File: config.mk
export PLATFORM = ihp-sg13g2
export DESIGN_NAME = instr_mem_loader_flat
export DESIGN_NICKNAME = d
export VERILOG_FILES = /design/src/rtl/instr_mem_loader_if.sv /design/src/rtl/instr_mem_loader.sv /design/src/flat_wrapper.sv
export SDC_FILE = /design/constraint.sdc
export NUM_CORES = 1
export LEC_CHECK = 0
export ABC_CLOCK_PERIOD_IN_PS = 2500
export BUFFER_PORTS_ARGS = -buffer_cell sg13g2_buf_2
export CAP_MARGIN = 20
export CORE_MARGIN = 24
export CORE_UTILIZATION = 55
export CTS_CLUSTER_SIZE = 6
export DETAILED_ROUTE_END_ITERATION = 10
export PLACE_DENSITY = 0.82
export SYNTH_ARGS = -nofsm -noshare
export SYNTH_HDL_FRONTEND = slang
export SYNTH_SLANG_ARGS = --single-unit
File: constraint.sdc
create_clock -name clk -period 2.5 [get_ports clk]
set_input_delay 0.375 -clock clk [delete_from_list [all_inputs] [get_ports clk]]
set_output_delay 0.375 -clock clk [all_outputs]
set_load 0.1 [all_outputs]
File: src/rtl/instr_mem_loader_if.sv
// Byte-stream load request and instruction-memory write bus for instr_mem_loader.
// The master side issues start/len/abort and streams bytes; the slave side writes words.
interface instr_mem_loader_if #(
   parameter int AW = 32
);
   logic          start;
   logic [AW-1:0] len;
   logic          abort;
   logic [7:0]    byte_in;
   logic          byte_valid;
   logic          byte_ready;
   logic          mem_we;
   logic [AW-1:0] Dir;
   logic [31:0]   Inst;
   logic          busy;
   logic          done;
   logic          err;

   modport master (
      output start, len, abort, byte_in, byte_valid,
      input  byte_ready, mem_we, Dir, Inst, busy, done, err
   );

   modport slave (
      input  start, len, abort, byte_in, byte_valid,
      output byte_ready, mem_we, Dir, Inst, busy, done, err
   );
endinterface

File: src/rtl/instr_mem_loader.sv
// Assembles a little-endian byte stream into 32-bit instructions and writes
// them to consecutive word addresses 0..len-1 of an instruction memory.
module instr_mem_loader #(
   parameter int DEPTH = 64,
   parameter int AW    = 32
) (
   input  logic                clk,
   input  logic                rst,
   instr_mem_loader_if.slave   bus
);
   typedef enum logic [1:0] {IDLE, RECV, WRITE, FIN} state_t;

   localparam logic [AW-1:0] DEPTH_W = AW'(DEPTH);

   state_t        state_q, state_d;
   logic [AW-1:0] len_q, len_d;
   logic [AW-1:0] addr_q, addr_d;
   logic [AW-1:0] dir_q, dir_d;
   logic [1:0]    bcnt_q, bcnt_d;
   logic [23:0]   part_q, part_d;
   logic [31:0]   inst_q, inst_d;
   logic          err_q, err_d;
   logic          hs, len_ok;

   assign hs     = bus.byte_valid && (state_q == RECV);
   assign len_ok = (bus.len != '0) && (bus.len <= DEPTH_W);

   always_ff @(posedge clk or negedge rst) begin
      if (!rst) begin
         state_q <= IDLE;
         len_q   <= '0;
         addr_q  <= '0;
         dir_q   <= '0;
         bcnt_q  <= '0;
         part_q  <= '0;
         inst_q  <= '0;
         err_q   <= 1'b0;
      end else begin
         state_q <= state_d;
         len_q   <= len_d;
         addr_q  <= addr_d;
         dir_q   <= dir_d;
         bcnt_q  <= bcnt_d;
         part_q  <= part_d;
         inst_q  <= inst_d;
         err_q   <= err_d;
      end
   end

   always_comb begin
      state_d = state_q;
      len_d   = len_q;
      addr_d  = addr_q;
      dir_d   = dir_q;
      bcnt_d  = bcnt_q;
      part_d  = part_q;
      inst_d  = inst_q;
      err_d   = 1'b0;
      case (state_q)
         IDLE: begin
            if (bus.start) begin
               if (len_ok) begin
                  len_d   = bus.len;
                  addr_d  = '0;
                  bcnt_d  = '0;
                  part_d  = '0;
                  state_d = RECV;
               end else begin
                  err_d = 1'b1;
               end
            end
         end
         RECV: begin
            // abort outranks a coincident handshake: the byte is swallowed
            if (bus.abort) begin
               bcnt_d  = '0;
               part_d  = '0;
               state_d = IDLE;
            end else if (hs) begin
               bcnt_d = bcnt_q + 2'd1;
               case (bcnt_q)
                  2'd0: part_d[7:0]   = bus.byte_in;
                  2'd1: part_d[15:8]  = bus.byte_in;
                  2'd2: part_d[23:16] = bus.byte_in;
                  default: begin
                     inst_d  = {bus.byte_in, part_q};
                     dir_d   = addr_q;
                     state_d = WRITE;
                  end
               endcase
            end
         end
         WRITE: begin
            if (bus.abort) begin
               bcnt_d  = '0;
               part_d  = '0;
               state_d = IDLE;
            end else if (addr_q == len_q - AW'(1)) begin
               state_d = FIN;
            end else begin
               addr_d  = addr_q + AW'(1);
               bcnt_d  = '0;
               part_d  = '0;
               state_d = RECV;
            end
         end
         default: state_d = IDLE;
      endcase
   end

   assign bus.byte_ready = (state_q == RECV);
   assign bus.mem_we     = (state_q == WRITE) && !bus.abort;
   assign bus.done       = (state_q == FIN) && !bus.abort;
   assign bus.busy       = (state_q != IDLE);
   assign bus.err        = err_q;
   assign bus.Dir        = dir_q;
   assign bus.Inst       = inst_q;
endmodule

File: src/flat_wrapper.sv
// flat-port wrapper written by rule: the top's interface ports become plain ports
module instr_mem_loader_flat 
#(
   parameter int DEPTH = 64,
   parameter int AW    = 32
)
  (clk, rst, bus_start, bus_len, bus_abort, bus_byte_in, bus_byte_valid, bus_byte_ready, bus_mem_we, bus_Dir, bus_Inst, bus_busy, bus_done, bus_err);
  instr_mem_loader_if #(.AW(AW)) bus_i ();
  input  logic clk;
  input  logic rst;
  input wire logic [$bits(bus_i.start)-1:0] bus_start;
  input wire logic [$bits(bus_i.len)-1:0] bus_len;
  input wire logic [$bits(bus_i.abort)-1:0] bus_abort;
  input wire logic [$bits(bus_i.byte_in)-1:0] bus_byte_in;
  input wire logic [$bits(bus_i.byte_valid)-1:0] bus_byte_valid;
  output wire logic [$bits(bus_i.byte_ready)-1:0] bus_byte_ready;
  output wire logic [$bits(bus_i.mem_we)-1:0] bus_mem_we;
  output wire logic [$bits(bus_i.Dir)-1:0] bus_Dir;
  output wire logic [$bits(bus_i.Inst)-1:0] bus_Inst;
  output wire logic [$bits(bus_i.busy)-1:0] bus_busy;
  output wire logic [$bits(bus_i.done)-1:0] bus_done;
  output wire logic [$bits(bus_i.err)-1:0] bus_err;
  assign bus_i.start = bus_start;
  assign bus_i.len = bus_len;
  assign bus_i.abort = bus_abort;
  assign bus_i.byte_in = bus_byte_in;
  assign bus_i.byte_valid = bus_byte_valid;
  assign bus_byte_ready = bus_i.byte_ready;
  assign bus_mem_we = bus_i.mem_we;
  assign bus_Dir = bus_i.Dir;
  assign bus_Inst = bus_i.Inst;
  assign bus_busy = bus_i.busy;
  assign bus_done = bus_i.done;
  assign bus_err = bus_i.err;
  instr_mem_loader #(.DEPTH(DEPTH), .AW(AW)) u_core (.clk(clk), .rst(rst), .bus(bus_i));
endmodule
# After elaboration in Yosys (flattened, before gate mapping)

Cells that the tools add are included.

Output and inout port bits: 69
Word-level logic and storage cells: 85
Input bits: 45
Register bits after elaboration: 157

Equality and inequality tests: 16
Add/subtract/negate cells: 3
Mux-type cells: 33
$lt $le $gt $ge: 1
Bitwise operators: 2
Reduce and logical (&&, ||, !) cells: 20

Operators with widths:

| cell                                                                               | count |
|---|---|
| 24-bit 2-to-1 mux                                                                  | 6 |
| 32-bit 2-to-1 mux                                                                  | 4 |
| 24-bit case mux with 3 select lines                                                | 1 |
| 32-bit case mux with 2 select lines                                                | 1 |
| 32-bit by 1-bit adder with 32-bit output (second input constant)                   | 1 |
| 32-bit == test                                                                     | 1 |
| 32-bit by 7-bit less-or-equal comparator with 1-bit output (second input constant) | 1 |
| 32-bit nonzero test                                                                | 1 |
| 32-bit by 1-bit subtractor with 32-bit output (second input constant)              | 1 |
| 2-bit 2-to-1 mux                                                                   | 13 |
| 8-bit 2-to-1 mux                                                                   | 3 |
| 6-bit AND reduction                                                                | 3 |
| 3-bit by 2-bit != test with 1-bit output (second input constant)                   | 4 |
| 2-bit case mux with 3 select lines                                                 | 2 |
| 5-bit AND reduction                                                                | 2 |
| 4-bit AND reduction                                                                | 2 |
| 2-bit == test (second input constant)                                              | 3 |
| 2-bit != test (second input constant)                                              | 3 |
| 3-bit != test (second input constant)                                              | 2 |
| 2-bit by 1-bit == test with 1-bit output (second input constant)                   | 2 |
| 1-bit logical AND                                                                  | 4 |
| 2-bit logical NOT                                                                  | 2 |
| 2-bit nonzero test                                                                 | 2 |
| 1-bit 2-to-1 mux                                                                   | 3 |
| 7 further kinds                                                                    | 8 |

# Depth between registers and ports, before layout

Gate-level depths: netlist (run 1).

Word-level depth: 6
Depth in mapped cells: 15
Gate-level depth less buffers: 9

# Worst setup path before layout (run 1)

OpenSTA, ideal clock, no wires.

Path type: register -> register
Start point: register u_core.state_q[1]
End point: register u_core.part_q[19]
Stages on the path, launching flop included: 9
Period minus slack after synthesis: 1979 ps
Path buffers: 1
Data arrival time: 1856 ps
Slack: 521 ps
Required time: 2377 ps
Cells stage by stage: dfrbpq_1 -> buf_1 -> nor2b_1 -> nor2b_1 -> nand2_1 -> nor3_1 -> and2_1 -> nor3_1 -> a21oi_1

Cells in the longest elaborated chain, start to end: 4

RTL lines:

| what                                               | RTL line               | source |
|---|---|---|
| start, declared                                    | instr_mem_loader.sv:15 | `state_t state_q, state_d;` |
| start signal, assigned                             | instr_mem_loader.sv:39 | `state_q <= state_d;` |
| 2-bit by 1-bit == test with 1-bit output (*)       | --                     |  |
| net bus_byte_ready                                 | flat_wrapper.sv:16     | `output wire logic [$bits(bus_i.byte_ready)-1:0] bus_byte_ready;` |
| 1-bit logical AND                                  | instr_mem_loader.sv:25 | `assign hs = bus.byte_valid && (state_q == RECV);` |
| 3-bit by 2-bit != test with 1-bit output (no line) | --                     |  |
| 6-bit AND reduction (no line)                      | --                     |  |
| end signal, assigned                               | instr_mem_loader.sv:44 | `part_q <= part_d;` |
| end, declared                                      | instr_mem_loader.sv:20 | `logic [23:0] part_q, part_d;` |

Mark *: on every way through the listed nets, which the timed path passes. The rest lies on a longest branch.
A chain may end at the register's enable or synchronous reset.

# Final worst setup path (run 1)

Start point: register u_core.len_q[0]
End point: register u_core.addr_q[15]

Cells in the longest elaborated chain, start to end: 4

RTL lines:

| what                                          | RTL line               | source |
|---|---|---|
| start, declared                               | instr_mem_loader.sv:16 | `logic [AW-1:0] len_q, len_d;` |
| start signal, assigned                        | instr_mem_loader.sv:40 | `len_q <= len_d;` |
| 32-bit by 1-bit subtractor with 32-bit output | instr_mem_loader.sv:98 | `end else if (addr_q == len_q - AW'(1)) begin` |
| 32-bit == test                                | instr_mem_loader.sv:98 |  |
| 2-bit != test (no line)                       | --                     |  |
| 5-bit AND reduction (no line)                 | --                     |  |
| end signal, assigned                          | instr_mem_loader.sv:41 | `addr_q <= addr_d;` |
| end, declared                                 | instr_mem_loader.sv:17 | `logic [AW-1:0] addr_q, addr_d;` |

Every way passes these cells.

==> metrics.md, run 1 <==
| Metric | Value |
|---|---|
| Pwr Density | 414.3 mW/mm² |
| Crit Path Class | reg2reg |
| Worst R2R Start | u_core.len_q[0] |
| Worst skew pair latency | 0.39 ns |
| Final ANT Viol Nets | 0 |
| Layout Nets | 1034 |
| Pleak | 0.6734 µW |
| Worst-path clk slew | 0.03 ns |
| Violated checks | fanout limit |
| CP delay by family, top | simple AND/OR/NAND/NOR gates |
| Number of diodes | 0 |
| Net Count, Synth | 860 |
| Crit path max-delay cell type | nand4_1 |
| Final instance area | 0.01706 mm² |
| R2R Setup Slk | 0.22 ns |
| YS warnings | 1 |
| Row count | 42 |
| Post-synth top area share | 52.58% |
| HP Class | in2reg |
| RSZ-0062 raised after global routing | no |
| Sequential Power Share | 52.7% |
| Final hold vios | 0 |
| Post-DP Area | 0.01554 mm² |
| Tot Pwr | 7070 µW |
| IO buf count | 113 |
| Area of the multi-input gates | 0.006027 mm² |
| # clock sinks | 157 |
| Final period utilization | 91.17% |
| Crit-path cells | nor4_2 -> nand4_1 -> buf_1 -> o21ai_1 -> nand4_1 -> a22oi_1 -> and3_2 -> a21oi_2 -> or2_1 -> buf_1 -> o21ai_1 |
| Layout overhead on the synthesized area | 16.63% |
| CTS resizes | 0 |
| # IOs | 114 |
| Fillers | 1190 |
| Dpl hpwl | 20.57 mm |
| Starting DRT DRC Count | 348 |
| First-pass DRT Iterations | 4 |
| Vias in the first global route | 6305 |
| Peak Freq | 0.4388 GHz |
| Crit path DAT | 2.51 ns |
| Final WL | 27.43 mm |
| Worst VDD drop | 8445 µV |
| First-pass GRT wire length | 42.21 mm |
| Die width | 211.1 µm |
| Synth unique cells | 34 |
| Largest net degree at the start of global routing | 17 |
| WHS Endpoint | u_core.state_q[1] |
| # DRC | 0 |
| Pins Over Slew Limit | 0 |
| H-tree levels | 5 |
| Core area | 0.02583 mm² |
| Hold depth | 2 |
| Max-fanout violation count | 1 |
| Gate Count Post-Synth | 815 |
| Largest area contributor in the netlist | dfrbpq_1 |
| Post-CTS Setup Repair Bufs | 0 |
| Int Pwr | 5714 µW |
| CTS tree | built |
| GRT Util Overall | 8.107% |
| CP endpoint kind | flip-flop |
| Avg WL per Cell | 27.71 µm |
| Sw frac | 19.17% |
| Gate power share | 8.6% |
| Initial antenna violation count | 0 |
| FF/Latch Area | 0.007691 mm² |
| Final setup fails | 0 |
| FF-to-FF path depth | 11 |
| Outcome | finished with violations |
| Peak per-stage delay on the critical path | 0.37 ns |
| Root Buffer | buf_8 |
| Max Buffers Root-to-Sink | 3 |
| Crit path time final | 2.279 ns |
| Worst Tran Pin Value | 0.5381 ns |
| Via density | 6.428 |
| Crit Path Max Fanout | 8 |
| R2r endpoint | u_core.addr_q[15] |
| Final Skew | 0.03821 ns |
| Final Wtd Congestion | 0.5369 |
| Post-synthesis xor/xnor area fraction | 3.274% |
| Seq/Total Area, Yosys | 52.58% |
| Clk network pwr share | 38.6% |
| Critical Path RT | 2.73 ns |
| Cell Area, Synth | 0.01463 mm² |
| Hold buffer count at CTS | 0 |
| Total congestion overflow | 0 |
| DR vias | 6364 |
| Tap cells | 0 |
| Simple-gate share of the synthesized area | 20.40% |
| Total negative slack | 0 ns |
| Worst slew margin relative to its limit | 78.54% |
| Initial core utilization | 56.63% |
| Max Cap Violations | 0 |
| Critical path startpoint category | flip-flop |
| Mux share of post-synthesis cell area | 9.674% |
| WP buf/inv | 2 |
| Synth top area cells | dfrbpq_1, mux2_1, and2_1, o21ai_1, nor2_1 |
| HP Start | bus_abort |
| Seq cells post-synth | 157 |
| Synthesized area per cell | 17.95 µm² |
| Compound-gate portion of the synthesized area | 7.848% |
| Die height | 211.1 µm |
| CTS Buf Count | 49 |
| Die area | 0.04456 mm² |
| Largest family of logic cells by synthesized area | simple AND/OR/NAND/NOR gates |
| Share of layout cells above drive strength 1 | 18.08% |
| Sw Pwr | 1355 µW |
==> worst max path at each step <==
stage               slack [ns]               from  cells after the start                 to
floorplan                 0.52  u_core.state_q[1]                      8  u_core.part_q[19]
global placement          0.35    u_core.len_q[0]                     12  u_core.addr_q[21]
detailed placement        0.25    u_core.len_q[0]                     12  u_core.addr_q[15]
CTS                       0.24    u_core.len_q[0]                     11  u_core.addr_q[15]
global route              0.03   u_core.len_q[10]                     11   u_core.addr_q[0]
finish                    0.22    u_core.len_q[0]                     11  u_core.addr_q[15]
==> Yosys cell counts <==
cell      instances
nor3_2            1
dfrbpq_1        157
inv_1            47
buf_16            3
and3_2            1
or3_1             5
mux2_1           78
a21oi_1          43
nand3_1          26
o21ai_1          60
buf_2             9
nor2b_1           9
nor4_2            5
and2_1           60
or4_1             3
nor3_1           51
or2_1            10
xor2_1           12
buf_8             5
buf_1            36
a21o_1            2
nor4_1           15
nand2b_1          9
and4_1            5
a21oi_2           1
and3_1            6
xnor2_1          21
nand3b_1          7
a22oi_1          12
nor2_1           74
nand4_1          14
buf_4             4
nand2_1          21
a221oi_1          3
==> cell families after synthesis <==
logic type / after synthesis
AND/OR/NAND/NOR: 322
flip-flops: 157
AO/OA/AOI/OAI: 121
XOR/XNOR: 33
multiplexers: 78
buffers and inverters: 104
==> routing by layer <==
| layer | wire, µm | global-route usage (%) | up-vias |
|---|---|---|---|
| Metal3 | 11530 | 12.17 | 149 |
| Metal5 | 3 | 0 | - |
| Metal2 | 15010 | 21.03 | 2926 |
| Metal1 | - | - | 3287 |
| Metal4 | 891 | 0.2056 | 2 |
==> area by class of cell <==
cell class	instances	share of cell area, %
sequential	157	45.08
multi-input combinational	554	35.33
timing repair buffer	180	9.188
clock buffer	49	8.815
inverter	47	1.499
clock inverter	3	0.09570
==> metrics by stage <==
stage          setup slack [ns]  instances  hold slack, ns  utilization (%)
2_1_floorplan            0.5206        815          0.2627                -
3_3_place_gp             0.3517        938          0.2725            60.16
3_5_place_dp             0.2547        938          0.2757            60.16
4_1_cts                  0.2423        990          0.1414            66.05
5_1_grt                 0.02940        990          0.1042            66.05
6_report                 0.2209        990          0.1803            66.05
==> cell usage in the layout (no fill, tap or decap), drive strengths merged, types with 21 or more instances in the layout <==
cell type  instances
a21oi             44
and2              60
buf              229
dfrbpq           157
inv               50
mux2              78
nand2             21
nand3             26
nor2              74
nor3              52
o21ai             60
xnor2             21
==> power by group through the flow <==
stage                     Sequential [µW]  Combinational (µW)  Clock [µW]
after floorplan                      3880                 291           0
after global placement               3750                 594           0
after detailed placement             3760                 604           0
after CTS                            3730                 611        2750
after global routing                 3750                 653        2890
final                                3730                 609        2730
==> sequential cells by signal, indices dropped and copies added (netlist names) <==
name and flops:
u_core.addr_q 32, u_core.bus.Dir 32, u_core.bus.Inst 32, u_core.len_q 32
u_core.part_q 24, u_core.bcnt_q 2, u_core.state_q 2, u_core.bus.err 1
==> worst register-to-register path, stage delays in order (launching register included) <==
cell and delay [ns]:
dfrbpq_1 0.23, nor4_2 0.23, nand4_1 0.37, buf_1 0.18, o21ai_1 0.11, nand4_1 0.14, a22oi_1 0.11, and3_2 0.19
a21oi_2 0.08, or2_1 0.21, buf_1 0.18, o21ai_1 0.12
(Power assumes the default switching activity.)
==> inputs of run 2 (changes only) <==
--- a/config.mk
+++ b/config.mk
@@ -5,7 +5,7 @@
 export SDC_FILE = /design/constraint.sdc
 export NUM_CORES = 1
 export LEC_CHECK = 0
-export ABC_CLOCK_PERIOD_IN_PS = 2500
+export ABC_CLOCK_PERIOD_IN_PS = 2300
 export BUFFER_PORTS_ARGS = -buffer_cell sg13g2_buf_2
 export CAP_MARGIN = 20
 export CORE_MARGIN = 24
==> constraint.sdc (replaced) <==
create_clock -name clk -period 2.3 [get_ports clk]
set_input_delay 0.345 -clock clk [delete_from_list [all_inputs] [get_ports clk]]
set_output_delay 0.345 -clock clk [all_outputs]
set_load 0.1 [all_outputs]
==> run 2 against run 1 <==
The flow still finishes with violations (fanout limit). Sequential power up 8.6%. Clock power is 8.8% higher. First-iteration DRC count grew 13%. Cell count rose by 1.4%. Global-route usage increased by 0.11 points. Hold slack got worse by 0.033 ns. Sequential share of layout area down 0.16 points. Worst setup slack worse by 0.089 ns. Combinational power grew 10%. Non-clock buffer count grew 14. Critical path depth down 1.
==> metrics.md, run 2 (same netlist as run 1, synthesis figures left out) <==
| Metric | Value |
|---|---|
| Outcome | finished with violations (unchanged) |
| Violated checks | fanout limit (unchanged) |
| Crit path from | u_core.len_q[0] (unchanged) |
| Critical path startpoint category | flip-flop (unchanged) |
| Worst-path clk slew | 0.03 ns (about the same) |
| First-pass GRT wire length | 43.08 mm (was 42.21 mm) |
| Core area | 0.02583 mm² (unchanged) |
| IO buf count | 113 (unchanged) |
| Sequential Power Share | 52.7% (about the same) |
| Layout Nets | 1048 (was 1034) |
| Total congestion overflow | 0 (unchanged) |
| Die width | 211.1 µm (unchanged) |
| Total negative slack | 0 ns (unchanged) |
| RSZ-0062 raised after global routing | no (unchanged) |
| Max Buffers Root-to-Sink | 3 (unchanged) |
| Vias in the first global route | 6360 (was 6305) |
| Tap cells | 0 (unchanged) |
| Worst skew pair latency | 0.38 ns (was 0.39 ns) |
| Final hold vios | 0 (unchanged) |
| Root Buffer | buf_8 (unchanged) |
| CTS tree | built (unchanged) |
| Dpl hpwl | 20.66 mm (was 20.57 mm) |
| HP Class | in2reg (unchanged) |
| Layout overhead on the synthesized area | 17.05% (was 16.63%) |
| # clock sinks | 157 (unchanged) |
| Avg WL per Cell | 27.47 µm (was 27.71 µm) |
| Crit path DAT | 2.41 ns (was 2.51 ns) |
| Sw frac | 19.26% (was 19.17%) |
| DR vias | 6411 (was 6364) |
| Pwr Density | 449.2 mW/mm² (was 414.3 mW/mm²) |
| # DRC | 0 (unchanged) |
| Largest net degree at the start of global routing | 17 (unchanged) |
| Max Cap Violations | 0 (unchanged) |
| Max-fanout violation count | 1 (unchanged) |
| Clk network pwr share | 38.6% (about the same) |
| Row count | 42 (unchanged) |
| Wire length on Metal2 | 15.09 mm (was 15.01 mm) |
| Final WL | 27.58 mm (was 27.43 mm) |
| Crit-path cells | nor4_2 -> and4_2 -> buf_1 -> nand3_1 -> xnor2_1 -> a221oi_1 -> and4_1 -> nand3_1 -> buf_1 -> a21oi_1 (was nor4_2 -> nand4_1 -> buf_1 -> o21ai_1 -> nand4_1 -> a22oi_1 -> and3_2 -> a21oi_2 -> or2_1 -> buf_1 -> o21ai_1) |
| # IOs | 114 (unchanged) |
| Final period utilization | 94.28% (was 91.17%) |
| CTS Buf Count | 49 (unchanged) |
| Crit path time final | 2.168 ns (was 2.279 ns) |
| Final Wtd Congestion | 0.5381 (was 0.5369) |
| Gate power share | 8.7% (was 8.6%) |
| Commonest non-fill, non-tap cells in the layout | dfrbpq_1, buf_2, mux2_1, nor2_1, buf_1 (was dfrbpq_1, buf_2, mux2_1, nor2_1) |
| Worst Tran Pin Value | 0.4398 ns (was 0.5381 ns) |
| Initial antenna violation count | 0 (unchanged) |
| HP Start | bus_abort (unchanged) |
| Number of diodes | 0 (unchanged) |
| Crit path max-delay cell type | and4_2 (was nand4_1) |
| Worst R2R Start | u_core.len_q[0] (unchanged) |
| Sw Pwr | 1482 µW (was 1355 µW) |
| Pins Over Slew Limit | 0 (unchanged) |
| Final Skew | 0.01499 ns (was 0.03821 ns) |
| Crit Path Max Fanout | 8 (unchanged) |
| Int Pwr | 6210 µW (was 5714 µW) |
| Hold depth | 2 (unchanged) |
| Metal4 routed WL | 879 µm (was 891 µm) |
| GRT Util Overall | 8.215% (was 8.107%) |
| Share of layout cells above drive strength 1 | 17.83% (was 18.08%) |
| FF-to-FF path depth | 10 (was 11) |
| H-tree levels | 5 (unchanged) |
| Hold buffer count at CTS | 0 (unchanged) |
| Final setup fails | 0 (unchanged) |
| CP endpoint kind | flip-flop (unchanged) |
| Pleak | 0.6749 µW (was 0.6734 µW) |
| First-pass DRT Iterations | 5 (was 4) |
| Peak per-stage delay on the critical path | 0.28 ns (was 0.37 ns) |
| Die height | 211.1 µm (unchanged) |
| Starting DRT DRC Count | 394 (was 348) |
| Peak Freq | 0.4612 GHz (was 0.4388 GHz) |
| Commonest non-fill, non-tap cell in the layout | dfrbpq_1 (unchanged) |
| Critical Path RT | 2.54 ns (was 2.73 ns) |
| Worst slew margin relative to its limit | 82.46% (was 78.54%) |
| Crit Path Class | reg2reg (unchanged) |
| Worst VDD drop | 6126 µV (was 8445 µV) |
| Layout Utilization | 66.29% (was 66.05%) |
| Initial core utilization | 56.63% (unchanged) |
| Metal3 WL | 11.58 mm (was 11.53 mm) |
| Via density | 6.385 (was 6.428) |
| Final ANT Viol Nets | 0 (unchanged) |
| Die area | 0.04456 mm² (unchanged) |
==> run 2: changes by cell type in the layout (fill, tap and decap cells not counted) <==
cell | before | now
buf_2 | 118 | 121
buf_8 | 35 | 33
and4_2 | 0 | 1
and4_1 | 5 | 4
buf_1 | 58 | 73
buf_4 | 2 | 0
==> run 2: worst max-delay path: cells and delay by family, from the launching register on <==
family          cells  cell delay, ns
xor+xnor            1            0.13
simple gates        5            1.12
buf+inv             2            0.36
flops               1            0.24
compound gates      2            0.21
==> run 2: power groups by stage <==
stage / Sequential, µW / Clock (µW) / Combinational, µW
detailed placement: 4080 / 0 / 663
global route: 4070 / 3120 / 723
floorplan: 4220 / 0 / 317
global placement: 4080 / 0 / 651
finish: 4050 / 2970 / 671
CTS: 4050 / 2990 / 672
==> run 2: cell type report <==
cell class	instances	area, µm²
fill	1158	8709
sequential	157	7691
multi-input combinational	554	6029
timing repair buffer	194	1628
clock buffer	49	1504
inverter	47	255.8
clock inverter	3	16.33
==> run 2: path summary, 6_finish.rpt <==
kind / slack (ns) / end
worst max-delay path: 0.13 / u_core.part_q[15]
worst min-delay path: 0.15 / u_core.state_q[1]
worst max register to register: 0.13 / u_core.part_q[15]
worst min register to register: 0.28 / u_core.len_q[31]
max in group asynchronous: 1.29 / u_core.bus.Inst[13]
min in group asynchronous: 0.40 / u_core.bus.Dir[5]
==> run 2: metal layers <==
layer   GRT usage [%]  share of wire [%]  vias to the layer above
Metal1              -                  -                     3311
Metal2          21.41                 55                     2940
Metal3          12.42                 42                      158
Metal4              0                3.2                        2
Metal5              0               0.10                        -
==> run 2: timing repair <==
| item | in CTS | in global routing |
|---|---|---|
| endpoints found under the setup margin | 0 | 34 |
| setup buffers | 0 | 2 |
| resized for setup | 0 | 5 |
==> run 2: through the flow <==
| step | std cells | setup slack, ns | instance area (µm²) | hold slack [ns] | total power, µW |
|---|---|---|---|---|---|
| floorplan | 815 | 0.3206 | 14630 | 0.2627 | 4538 |
| global placement | 950 | 0.1833 | 15580 | 0.2740 | 4727 |
| detailed placement | 950 | 0.1209 | 15580 | 0.2746 | 4745 |
| CTS | 1002 | 0.05831 | 17100 | 0.1157 | 7719 |
| global route | 1004 | 0.0005653 | 17120 | 0.1349 | 7915 |
| finish | 1004 | 0.1315 | 17120 | 0.1469 | 7693 |
==> inputs of run 3 (changes only) <==
--- a/config.mk
+++ b/config.mk
@@ -9,10 +9,10 @@
 export BUFFER_PORTS_ARGS = -buffer_cell sg13g2_buf_2
 export CAP_MARGIN = 20
 export CORE_MARGIN = 24
-export CORE_UTILIZATION = 55
+export CORE_UTILIZATION = 58
 export CTS_CLUSTER_SIZE = 6
 export DETAILED_ROUTE_END_ITERATION = 10
-export PLACE_DENSITY = 0.82
+export PLACE_DENSITY = 0.85
 export SYNTH_ARGS = -nofsm -noshare
 export SYNTH_HDL_FRONTEND = slang
 export SYNTH_SLANG_ARGS = --single-unit
==> run 3 against run 2 <==
The flow still finishes with violations (fanout limit). Critical path depth up 2. Maximum frequency down 0.55%. Register-to-register slack about the same. Cell count down 1.0%. Power about the same. Die area down 4.0%. Cell area down 0.35%. Via count about the same.
==> metrics.md, run 3 (same netlist as run 1, synthesis figures left out) <==
| Metric | Value |
|---|---|
| Violated checks | fanout limit (unchanged) |
| Critical Path RT | 2.53 ns (was 2.54 ns) |
| Worst-path clk slew | 0.03 ns (about the same) |
| First-pass DRT Iterations | 5 (unchanged) |
| Pins Over Slew Limit | 0 (unchanged) |
| Final setup fails | 0 (unchanged) |
| Crit path max-delay cell type | nand4_1 (was and4_2) |
| Initial antenna violation count | 0 (unchanged) |
| Commonest non-fill, non-tap cells in the layout | dfrbpq_1, buf_2, mux2_1, nor2_1 (was dfrbpq_1, buf_2, mux2_1, nor2_1, buf_1) |
| Share of layout cells above drive strength 1 | 18.71% (was 17.83%) |
| Total congestion overflow | 0 (unchanged) |
| Avg WL per Cell | 27.75 µm (was 27.47 µm) |
| Pwr Density | 451.1 mW/mm² (was 449.2 mW/mm²) |
| First-pass GRT wire length | 43.15 mm (was 43.08 mm) |
| Starting DRT DRC Count | 422 (was 394) |
| Tap cells | 0 (unchanged) |
| Die width | 206.8 µm (was 211.1 µm) |
| CTS Buf Count | 49 (unchanged) |
| Critical path startpoint category | flip-flop (unchanged) |
| HP Class | in2reg (unchanged) |
| Die area | 0.04277 mm² (was 0.04456 mm²) |
| Max Buffers Root-to-Sink | 3 (unchanged) |
| Row count | 41 (was 42) |
| Worst Tran Pin Value | 0.4930 ns (was 0.4398 ns) |
| Crit-path cells | nor4_2 -> nand4_1 -> buf_2 -> o21ai_1 -> nand4_1 -> a22oi_1 -> and3_2 -> a21oi_2 -> or2_2 -> buf_1 -> buf_1 -> o21ai_1 (was nor4_2 -> and4_2 -> buf_1 -> nand3_1 -> xnor2_1 -> a221oi_1 -> and4_1 -> nand3_1 -> buf_1 -> a21oi_1) |
| Dpl hpwl | 20.74 mm (was 20.66 mm) |
| Number of diodes | 0 (unchanged) |
| Layout overhead on the synthesized area | 16.64% (was 17.05%) |
| Crit path DAT | 2.41 ns (about the same) |
| Worst VDD drop | 7841 µV (was 6126 µV) |
| Worst skew pair latency | 0.38 ns (about the same) |
| # clock sinks | 157 (unchanged) |
| Crit Path Class | reg2reg (unchanged) |
| # DRC | 0 (unchanged) |
| CP endpoint kind | flip-flop (unchanged) |
| # IOs | 114 (unchanged) |
| Max Cap Violations | 0 (unchanged) |
| Hold buffer count at CTS | 0 (unchanged) |
| Total negative slack | 0 ns (unchanged) |
| Initial core utilization | 59.59% (was 56.63%) |
| Largest net degree at the start of global routing | 17 (unchanged) |
| Final hold vios | 0 (unchanged) |
| Core area | 0.02455 mm² (was 0.02583 mm²) |
| Final Wtd Congestion | 0.5634 (was 0.5381) |
| Crit path time final | 2.181 ns (was 2.168 ns) |
| Commonest non-fill, non-tap cell in the layout | dfrbpq_1 (unchanged) |
| Via density | 6.447 (was 6.385) |
| Max-fanout violation count | 1 (unchanged) |
| IO buf count | 113 (unchanged) |
| Die height | 206.8 µm (was 211.1 µm) |
| GRT Util Overall | 8.676% (was 8.215%) |
| Final WL | 27.58 mm (about the same) |
| Peak Freq | 0.4586 GHz (was 0.4612 GHz) |
| DR vias | 6408 (was 6411) |
| WP buf/inv | 3 (was 2) |
| H-tree levels | 5 (unchanged) |
| Layout Nets | 1038 (was 1048) |
| CTS tree | built (unchanged) |
| CP delay by family, top | simple AND/OR/NAND/NOR gates (unchanged) |
| Worst slew margin relative to its limit | 80.34% (was 82.46%) |
| Root Buffer | buf_8 (unchanged) |
| Layout Utilization | 69.51% (was 66.29%) |
| Tot Pwr | 7698 µW (was 7693 µW) |
| Final ANT Viol Nets | 0 (unchanged) |
| Crit Path Max Fanout | 8 (unchanged) |
| Outcome | finished with violations (unchanged) |
| Vias in the first global route | 6486 (was 6360) |
| Pleak | 0.6012 µW (was 0.6749 µW) |
| Fillers | 1052 (was 1158) |
| Final period utilization | 94.80% (was 94.28%) |
| Peak per-stage delay on the critical path | 0.25 ns (was 0.28 ns) |
| Final Skew | 0.01355 ns (was 0.01499 ns) |
run 3: cell types whose count changed in the layout (fill, tap and decap cells not counted):
cell	before	now
buf_1	73	58
buf_2	121	126
dfrbpq_1	157	156
dfrbpq_2	0	1
or2_1	10	9
or2_2	0	1
run 3: final timing paths:
kind / from / endpoint / slack, ns / cells past startpoint
min in group asynchronous: rst / u_core.bus.Dir[3] / 0.23 / 1
hold / removal: bus_abort / u_core.state_q[1] / 0.13 / 2
setup reg to reg: u_core.len_q[5] / u_core.addr_q[31] / 0.12 / 12
setup / recovery: u_core.len_q[5] / u_core.addr_q[31] / 0.12 / 12
max in group asynchronous: rst / u_core.bus.Inst[30] / 1.35 / 4
hold reg to reg: u_core.len_q[31] / u_core.len_q[31] / 0.28 / 1
run 3: cell type report:
class | count | area, µm² | share of cell area, %
clock inverters | 3 | 16.33 | 0.09569
inverters | 47 | 255.8 | 1.499
repair buffers | 184 | 1564 | 9.165
multi-input cells | 554 | 6031 | 35.34
flip-flops and latches | 157 | 7693 | 45.08
clock buffers | 49 | 1504 | 8.814
run 3: routing by layer:
metal	share of wire [%]	global-route usage, %	routed length (µm)	up-vias
Metal1	-	-	-	3290
Metal4	4.4	0.1977	1218	2
Metal2	54	22.65	14840	2898
Metal3	42	12.94	11520	218
Metal5	0.018	0	5	-
run 3: where the power goes:
| group | internal [µW] | switching (µW) |
|---|---|---|
| sequential | 3940 | 119 |
| clock | 2060 | 912 |
| combinational | 206 | 458 |
| total | 6210 | 1490 |
run 3: what timing repair did:
| item | 4_1_cts | 5_1_grt |
|---|---|---|
| resized for setup | 0 | 9 |
| setup buffers | 1 | 5 |
| endpoints found under the setup margin | 1 | 28 |
| pin swaps | 1 | 4 |
| gates cloned | 0 | 0 |
run 3: metrics by stage:
stage / cell area (µm²) / hold slack, ns / worst slack (ns) / instances
floorplan: 14630 / 0.2627 / 0.3206 / 815
global placement: 15480 / 0.2745 / 0.1302 / 936
detailed placement: 15480 / 0.2739 / 0.03728 / 936
CTS: 17010 / 0.1064 / 0.02619 / 989
global route: 17060 / 0.1039 / -0.02689 / 994
finish: 17060 / 0.1270 / 0.1195 / 994
